$ cat config.mk
export PLATFORM = ihp-sg13g2
export DESIGN_NAME = codificador_hamming
export DESIGN_NICKNAME = d
export VERILOG_FILES = /design/src/rtl/codificador_hamming.sv
export SDC_FILE = /design/constraint.sdc
export NUM_CORES = 1
export LEC_CHECK = 0
export ABC_AREA = 1
export BUFFER_PORTS_ARGS = -buffer_cell sg13g2_buf_2
export CAP_MARGIN = 0
export CORE_MARGIN = 24
export CORE_UTILIZATION = 40
export DETAILED_ROUTE_END_ITERATION = 6
export PLACE_DENSITY = 0.71
export SYNTH_ARGS = -nofsm -noshare
export SYNTH_HDL_FRONTEND = slang
export SYNTH_SLANG_ARGS = --single-unit
$ cat constraint.sdc
create_clock -name clk -period 0.9 [get_ports clk]
set_input_delay 0.135 -clock clk [delete_from_list [all_inputs] [get_ports clk]]
set_output_delay 0.135 -clock clk [all_outputs]
set_load 0.05 [all_outputs]
$ cat src/rtl/codificador_hamming.sv
// Hamming(7,4) encoder feeding a codeword FIFO with valid/ready on both sides.
// Optional macro CODIFICADOR_INJETA_ERRO_EN adds Erro_pos to flip one stored codeword bit.
module codificador_hamming #(
  parameter int  PROFUNDIDADE = 4,
  localparam int LARG_PONT    = $clog2(PROFUNDIDADE)
) (
  input  logic                 clk,
  input  logic                 Reset,
  input  logic                 Controle,
`ifdef CODIFICADOR_INJETA_ERRO_EN
  input  logic [2:0]           Erro_pos,
`endif
  input  logic [3:0]           Entrada,
  input  logic                 Entrada_valida,
  output logic                 Entrada_pronta,
  output logic [6:0]           Saida,
  output logic                 Saida_valida,
  input  logic                 Saida_pronta,
  output logic [LARG_PONT:0]   Ocupacao
);

  localparam logic [LARG_PONT:0] CHEIO = (LARG_PONT + 1)'(PROFUNDIDADE);

  logic [6:0]           mem_q [PROFUNDIDADE];
  logic [LARG_PONT-1:0] wr_ptr_q, wr_ptr_d;
  logic [LARG_PONT-1:0] rd_ptr_q, rd_ptr_d;
  logic [LARG_PONT:0]   ocup_q, ocup_d;
  logic                 ativo_q;
  logic [6:0]           palavra_limpa;
  logic [6:0]           palavra_gravada;
  logic                 push;
  logic                 pop;

  always_comb begin
    palavra_limpa[6:3] = Entrada;
    palavra_limpa[0]   = Entrada[0] ^ Entrada[1] ^ Entrada[3];
    palavra_limpa[1]   = Entrada[0] ^ Entrada[2] ^ Entrada[3];
    palavra_limpa[2]   = Entrada[1] ^ Entrada[2] ^ Entrada[3];
  end

`ifdef CODIFICADOR_INJETA_ERRO_EN
  logic [6:0] mascara_erro;
  // Erro_pos counts codeword bits from 1; zero means no corruption.
  assign mascara_erro    = (Erro_pos == 3'd0) ? 7'd0 : 7'(7'd1 << (Erro_pos - 3'd1));
  assign palavra_gravada = palavra_limpa ^ mascara_erro;
`else
  assign palavra_gravada = palavra_limpa;
`endif

  // ativo_q keeps the input side closed while reset is asserted.
  assign Entrada_pronta = ativo_q & Controle & (ocup_q != CHEIO);
  assign Saida_valida   = Controle & (ocup_q != '0);
  assign Saida          = Saida_valida ? mem_q[rd_ptr_q] : 7'd0;
  assign Ocupacao       = ocup_q;

  assign push = Entrada_valida & Entrada_pronta;
  assign pop  = Saida_valida & Saida_pronta;

  always_comb begin
    wr_ptr_d = wr_ptr_q;
    rd_ptr_d = rd_ptr_q;
    ocup_d   = ocup_q;
    if (push) begin
      wr_ptr_d = wr_ptr_q + LARG_PONT'(1);
    end
    if (pop) begin
      rd_ptr_d = rd_ptr_q + LARG_PONT'(1);
    end
    if (push && !pop) begin
      ocup_d = ocup_q + (LARG_PONT + 1)'(1);
    end else if (pop && !push) begin
      ocup_d = ocup_q - (LARG_PONT + 1)'(1);
    end
  end

  always_ff @(posedge clk or negedge Reset) begin
    if (!Reset) begin
      wr_ptr_q <= '0;
      rd_ptr_q <= '0;
      ocup_q   <= '0;
      ativo_q  <= 1'b0;
    end else begin
      wr_ptr_q <= wr_ptr_d;
      rd_ptr_q <= rd_ptr_d;
      ocup_q   <= ocup_d;
      ativo_q  <= 1'b1;
    end
  end

  // Storage carries no reset so it can map onto plain RAM.
  always_ff @(posedge clk) begin
    if (push) begin
      mem_q[wr_ptr_q] <= palavra_gravada;
    end
  end

endmodule

# Word level (Yosys, flattened, before mapping)
# Memories as Yosys holds them, arrays and structs flattened.
# Index checks and enable logic that the tools add are counted.
[totals] mem_count=1 reg_bits=8 ram_bits=28 in_bits=9
[memory_table] memory="mem_q" words=4 width=7 rd=1 rd_clocked_by_memory_dff=0 write_ports=1 line_no="24" rtl="logic [6:0] mem_q [PROFUNDIDADE];"
[classes] mux=5 n_reduce_logical=6 bitwise=11 n_eq_ne=1 add_sub_neg=4
[op_table] operator="$mux W7" n=1
[op_table] operator="$mux W3" n=2
[op_table] operator="$xor A1 B1 Y1" n=6
[op_table] operator="$and A1 B1 Y1" n=5
[op_table] operator="$add A2 B1 Y2 const B" n=2
[op_table] operator="$add A3 B1 Y3 const B" n=1
[op_table] operator="$ne A3 B3 Y1 const B" n=1
[op_table] operator="$reduce_bool A3 Y1" n=1
[op_table] operator="$sub A3 B1 Y3 const B" n=1
[op_table] operator="$logic_and A1 B1 Y1" n=2
[op_table] operator="$logic_not A1 Y1" n=2
[op_table] operator="$mux W1" n=2
[op_table] operator="$reduce_bool A2 Y1" n=1

# Logic depth before layout (Yosys ltp)
# Gate-level depths: netlist (run 1).
[depth] ltp_word=7 depth_mapped=8 depth_no_buf=7

# Worst setup path before layout (run 1)
# Ideal clock, no wire load.
[synth_path] path_type="reg-to-reg" startpoint="reg ocup_q[0] (netlist: Ocupacao[0])" endpoint="mem mem_q[1][4]" path_stages_with_launch=9 n_path_buf=2 slack_ns=-0.250 setup_ns=0.126 t_required_ns=0.774 period_less_slack_ns=1.150 arrival_time_ns=1.023 cell_sequence="dfrbpq_1 -> nor2_2 -> nand2_2 -> nand3_1 -> buf_4 -> nor3_2 -> buf_8 -> nand2_2 -> o21ai_1"
[synth_via] elab_chain_len=5
[synth_lines] item="start, declared" line_no="27" rtl="logic [LARG_PONT:0] ocup_q, ocup_d;"
[synth_lines] item="start signal, assigned" line_no="85" rtl="ocup_q <= ocup_d;"
[synth_lines] item="$ne A3 B3 Y1" line_no="51" rtl="assign Entrada_pronta = ativo_q & Controle & (ocup_q != CHEIO);"
[synth_lines] item="$and A1 B1 Y1" line_no="51"
[synth_lines] item="$and A1 B1 Y1" line_no="56" rtl="assign push = Entrada_valida & Entrada_pronta;"
[synth_lines] item="$mux W1" line_no="92" rtl="if (push) begin"
[synth_lines] item="$mux W1 (implied by the code)" line_no="93" rtl="mem_q[wr_ptr_q] <= palavra_gravada;"
[synth_lines] item="end, declared" line_no="24"
# No other way between the ends.

# Worst setup path after layout (run 1)
[layout_path] startpoint="reg ocup_q[1] (netlist: Ocupacao[1])" endpoint="mem mem_q[1][3]"
# Same word-level chain as after synthesis.

==> results of run 1 <==
## worst max-delay path: cells and delay by family, from the launching register on
family          cells  cell delay, ps
simple gates        5             360
flops               1             190
compound gates      1              50
buf+inv             3             330
## Yosys cell counts (all sizes together)
cell type	count	area [µm²]
tiehi	1	7.26
nand2b	1	9.07
inv	37	203
a21oi	21	191
nand2	38	308
xor2	1	14.5
xnor2	9	131
nor3	4	65.3
nor2	4	32.7
nand3	6	54.4
o21ai	44	399
dfrbpq	36	1760
nor2b	2	18.1
buf	8	134
## power groups by stage
stage / Combinational (µW) / Clock [µW] / Sequential (µW)
2_1_floorplan: 1440 / 0 / 3560
3_3_place_gp: 2190 / 0 / 3470
3_5_place_dp: 2210 / 0 / 3500
4_1_cts: 2860 / 766 / 3500
5_1_grt: 3220 / 826 / 3550
6_report: 2980 / 739 / 3500
## state kept, by name, indices dropped and copies added (netlist names)
name and cells:
wr_ptr_q 2, Ocupacao 3, rd_ptr_q 2, ativo_q 1, mem_q 28
## logic make-up (layout without fill, tap and decap cells)
family | count (synthesis) | count (layout)
AOI/OAI and AO/OA | 65 | 65
xor gates and xnor gates | 10 | 10
DFF | 36 | 36
other | 1 | 29
and+or+nand+nor | 55 | 55
buffers and inverters | 45 | 115
## routing by layer
| layer | wire (µm) | up-vias | GRT usage |
|---|---|---|---|
| Metal1 | - | 871 | - |
| Metal2 | 3670 | 639 | 0.123 |
| Metal3 | 2290 | 13 | 0.0629 |
| Metal4 | 69 | 0 | 0 |
| Metal5 | 0 | - | 0 |
## area by class of cell
cell class / instances / share of cell area
clock buffer: 9 / 0.0279
clock inverter: 4 / 0.00465
inverter: 37 / 0.0476
multi-input combinational: 130 / 0.298
sequential: 36 / 0.378
tie: 29 / 0.0449
timing repair buffer: 65 / 0.199
## what timing repair did
item | 4_1_cts | 5_1_grt
setup buffers | 10 | 3
gates resized for setup | 67 | 7
endpoints found under the setup margin | 41 | 42
pin swaps | 13 | 9
endpoints found under the hold margin | 0 | 0
## per-stage QoR
step                worst slack [ps]  area (µm²)
global route                    -264        4690
floorplan                       -137        3600
CTS                             -180        4620
finish                          -185        4690
detailed placement              -122        3980
global placement                -130        3980
## final timing paths
check | endpoint | slack, ps | cells after the start
worst min-delay path | mem_q[0][3] | 160 | 3
worst max register to register | mem_q[1][3] | -190 | 9
min in group asynchronous | rd_ptr_q[0] | 180 | 1
worst min register to register | mem_q[0][2] | 300 | 2
max in group asynchronous | ativo_q | 700 | 1
worst max-delay path | mem_q[1][3] | -190 | 9
==> metrics, run 1 <==
DIE WIDTH=139 µm; largest net degree at the start of global routing=9; commonest non-fill, non-tap cell in the layout=o21ai_1; Post-Synthesis Cells=roughly 210; TritonCTS clock tree=done; XOR/XNOR Fraction of Synth Area=0.0436; worst path cell trace=nor2_2 -> buf_1 -> nand2_2 -> nand3_1 -> buf_4 -> nor3_2 -> buf_8 -> nand2_2 -> o21ai_1; first-pass GRT wire length=about 9600 µm; Final ANT Viol Nets=0; Pwr per Cell Area=1540 mW/mm²; Tap Count=0; Worst-path clk slew=about 40 ps; vias in the first global route=1578; count of final hold-check violations=0; die height=between 100 and 150 µm; ANT cells=0; area taken by multi-input logic gates=0.00140 mm²; Fin Hold WS=between 150 and 200 ps; CTS Buf Count=9; Routability Congestion=0.460; fmax=0.922 GHz; fin cells=310; Power, Total=7220 µW; Worst Slack Setup Final=-185 ps; starting density of the core=0.420; Net Sw Power=2210 µW; CP arrival=1170 ps; # clock sinks=36; CORE AREA=0.00793 mm²; endpoint class of the critical path=register; clock share of power=0.102; # Max-Cap Violations=0; CP required=between 900 and 1000 ps; drt pass-1 iters=4; clk_skew=approximately 4.4 ps; total track usage=0.0447; nets@finish=317; Cells after DPL=285; Avg Inst Size Synth=between 15 and 20 µm²; Synth cell types=20; dpl hpwl=4490 µm; failing checks=negative setup slack; sequential share of the synthesized area=0.529; fin util=0.591; switch share=0.307; mux cell area share after synthesis=0; period utilisation layout=1.21; vias per cell=between 4 and 5; Reg-to-Reg Start=Ocupacao[1]; Skew-Pair Late Insertion Delay=220 ps; relative slew slack=0.895; Final Max Slew Viols=0; Max FO, Critical Path=6; clk root buf=buf_4; fin crit period=1090 ps; most frequent cells in the layout=o21ai_1, inv_1, nand2_2; CP dominant cell by count=nand2_2; DR iter-0 viols=63; cts hold-fix bufs=0; # port buffers=20; Layout area overhead=40.7%; Ys Warns=1; die area=0.0194 mm²; row count=23; TNS Setup=-5690 ps; Residual DRC=0; total grt overflow=0; initial antenna violation count=0; Least-Margin Pin Slew=264 ps; via count=about 1500; share of cells above drive strength 1=0.371; Worst VDD drop=17400 µV; final setup violation count=41; RSZ-0062 raised after global routing=yes; Reg area=between 0.0015 and 0.002 mm²; status=finished, violations left; compound-gate portion of the synthesized area=0.177; sequential share of power=0.485; Crit Path Category=register to register; Hold Crit Class=input port to register; Yosys reg bits=36; CP max-delay cell=dfrbpq_2; Pint=5000 µW; Crit. Startpoint=Ocupacao[1]; Avg WL per Cell=approximately 19 µm; Max Root-Sink Buffers=2; num ports=21; Gate power share=0.413; Min-Delay Startpoint=Entrada[0]; largest family of logic cells by synthesized area=compound AO/OA/AOI/OAI gates; slowest stage delay, CP=190 ps; LEAKAGE=0.239 µW; simple-gate portion of the synthesized area=0.147; Post-Syn Area=0.00333 mm²; CP Launch Type=register; max-fanout violation count=0; wirelength, routed=6030 µm; # fillers=420; htree depth=3
No activity file was read; power rests on OpenSTA's default activity.
==> run 2, diff against run 1 <==
Settings changed: CELL_PAD_IN_SITES_DETAIL_PLACEMENT set to 1, CELL_PAD_IN_SITES_GLOBAL_PLACEMENT set to 2, CORE_MARGIN 24 to not set, CORE_UTILIZATION 40 to 34, PLACE_DENSITY 0.71 to 0.86, RECOVER_POWER set to 50.
==> run 2 against run 1 <==
Net effect: combinational power down 2%; power down 0.29%; die area down 7.4%; critical path type is now register to output port; the run still ends with negative setup slack unresolved; sequential share of layout area up 0.22 points; register-to-register slack about the same; worst hold slack worse by 11 ps; largest cell class unchanged.
==> metrics, run 2 (synthesis gave the netlist of run 1 again) <==
fin crit period=1090 ps; Metal4 GRT Util=0.00131; Avg WL per Cell=21.9 µm; htree depth=3; # port buffers=20; RSZ-0062 raised after global routing=yes; total grt overflow=0; Routability Congestion=0.436; LEAKAGE=about 0.29 µW; CORE AREA=0.00930 mm²; row count=25; CP max-delay cell=dfrbpq_2; wire length on Metal4=101 µm; max-fanout violation count=0; r2r setup slk=-180 ps; CP required=760 ps; Skew-Pair Late Insertion Delay=about 220 ps; Max Root-Sink Buffers=2; Metal3 Wirelength=2600 µm; first-pass GRT wire length=11100 µm; WL Metal2=roughly 4200 µm; # fillers=660; die height=around 130 µm; pre-CTS setup slack=-113 ps; die area=0.0180 mm²; vias in the first global route=about 1700; DIE WIDTH=134 µm; wirelength, routed=6900 µm; Tap Count=0; TritonCTS clock tree=done; Least-Margin Pin Slew=approximately 330 ps; final setup violation count=42; TNS Setup=-6180 ps; fmax=0.919 GHz; most frequent cells in the layout=o21ai_1, inv_1, nand2_2; CP Launch Type=register; initial antenna violation count=0; CP arrival=950 ps; nets@finish=about 320; Reg-to-Reg Start=Ocupacao[0]; total track usage=0.0566; Worst Slack Setup Final=-188 ps; reg-to-reg endpoint=mem_q[0][2]; endpoint class of the critical path=output port; failing checks=negative setup slack; slowest stage delay, CP=around 200 ps; Crit Path Category=register to output port; CTS Buf Count=9; ANT cells=0; Metal3 Use GR=0.0801; relative slew slack=0.870; Max FO, Critical Path=8; clk root buf=buf_4; worst path cell trace=nor2_2 -> buf_1 -> nand2_2 -> nand2_2 -> buf_8 -> a21oi_2 -> buf_8; clk_skew=8.06 ps; # Max-Cap Violations=0; Hold Crit Class=input port to register; Reg with most FFs=mem_q; drt pass-1 iters=4; via count=1574; num ports=21; Final ANT Viol Nets=0; reg2reg path depth=9; status=finished, violations left; hold path cells=3; Min-Delay Startpoint=Entrada[0]; Worst-path clk slew=roughly 40 ps; vias per cell=5.00; max FFs per register=28; Layout area overhead=39.9%; share of cells above drive strength 1=0.375; Hold Crit Endpoint=mem_q[0][3]; count of final hold-check violations=0; Metal2 GRT Util=0.154; starting density of the core=0.358; DR iter-0 viols=between 50 and 60; GRT Max-Usage Layer=Metal2; # clock sinks=36; Power, Total=between 7000 and 8000 µW; Final Max Slew Viols=0; cts hold-fix bufs=0; dpl hpwl=4950 µm; Residual DRC=0; Worst VDD drop=10300 µV; largest net degree at the start of global routing=9; Pwr per Cell Area=1540 mW/mm²; commonest non-fill, non-tap cell in the layout=o21ai_1; period utilisation layout=1.21
[run 2: changes by cell type in the layout (fill, tap and decap cells not counted), moves of 2 or more]
cell     change
buf_2        +5
nand2_1      -3
nand2_2      +3
buf_1        +4
buf_4        -2
[run 2: area by class of cell]
| type | instances | area [µm²] | area share |
|---|---|---|---|
| flip-flops and latches | 36 | 1770 | 0.380 |
| multi-input cells | 130 | 1400 | 0.300 |
| repair buffers | 67 | 889 | 0.191 |
| inverters | 37 | 218 | 0.0467 |
| tie cells | 29 | 210 | 0.0452 |
| clock buffers | 12 | 152 | 0.0327 |
| clock inverters | 4 | 21.8 | 0.00467 |
[run 2: power by group]
part | internal [µW] | switching, µW | total (µW)
Combinational | 1270 | 1640 | 2910
Sequential | 3240 | 230 | 3470
Clock | 417 | 397 | 814
[run 2: how the worst max path moves through the flow]
stage / startpoint / to
4_1_cts: rd_ptr_q[0] / Saida[4]
3_3_place_gp: Controle / mem_q[2][1]
2_1_floorplan: Ocupacao[0] / mem_q[1][4]
5_1_grt: Ocupacao[0] / Entrada_pronta
3_5_place_dp: Controle / mem_q[1][0]
6_report: Ocupacao[0] / Saida[2]
[run 2: critical path: cells and delay by family (launching register included)]
kind | cells | cell delay, ps
AND/OR/NAND/NOR | 3 | 160
flip-flops | 1 | 200
AO/OA/AOI/OAI | 1 | 90
buffers and inverters | 3 | 290
[run 2: metal layers]
layer   part of all wire  up-vias
Metal5                 0        -
Metal2              0.61      679
Metal1                 -      875
Metal3              0.38       20
Metal4             0.015        0
[run 2: through the flow]
stage,hold WS (ps),util,cells,instance area [µm²]
final,147,0.501,315,4660
after global placement,286,0.431,292,4010
after detailed placement,290,0.431,292,4010
after global routing,148,0.501,315,4660
after CTS,139,0.497,313,4620
after floorplan,228,-,240,3600
[run 2: repair_timing]
action | 4_1_cts | 5_1_grt
pin swaps | 9 | 5
setup endpoints to repair | 40 | 43
gates cloned | 0 | 0
gates resized for setup | 68 | 8
setup buffers | 6 | 3
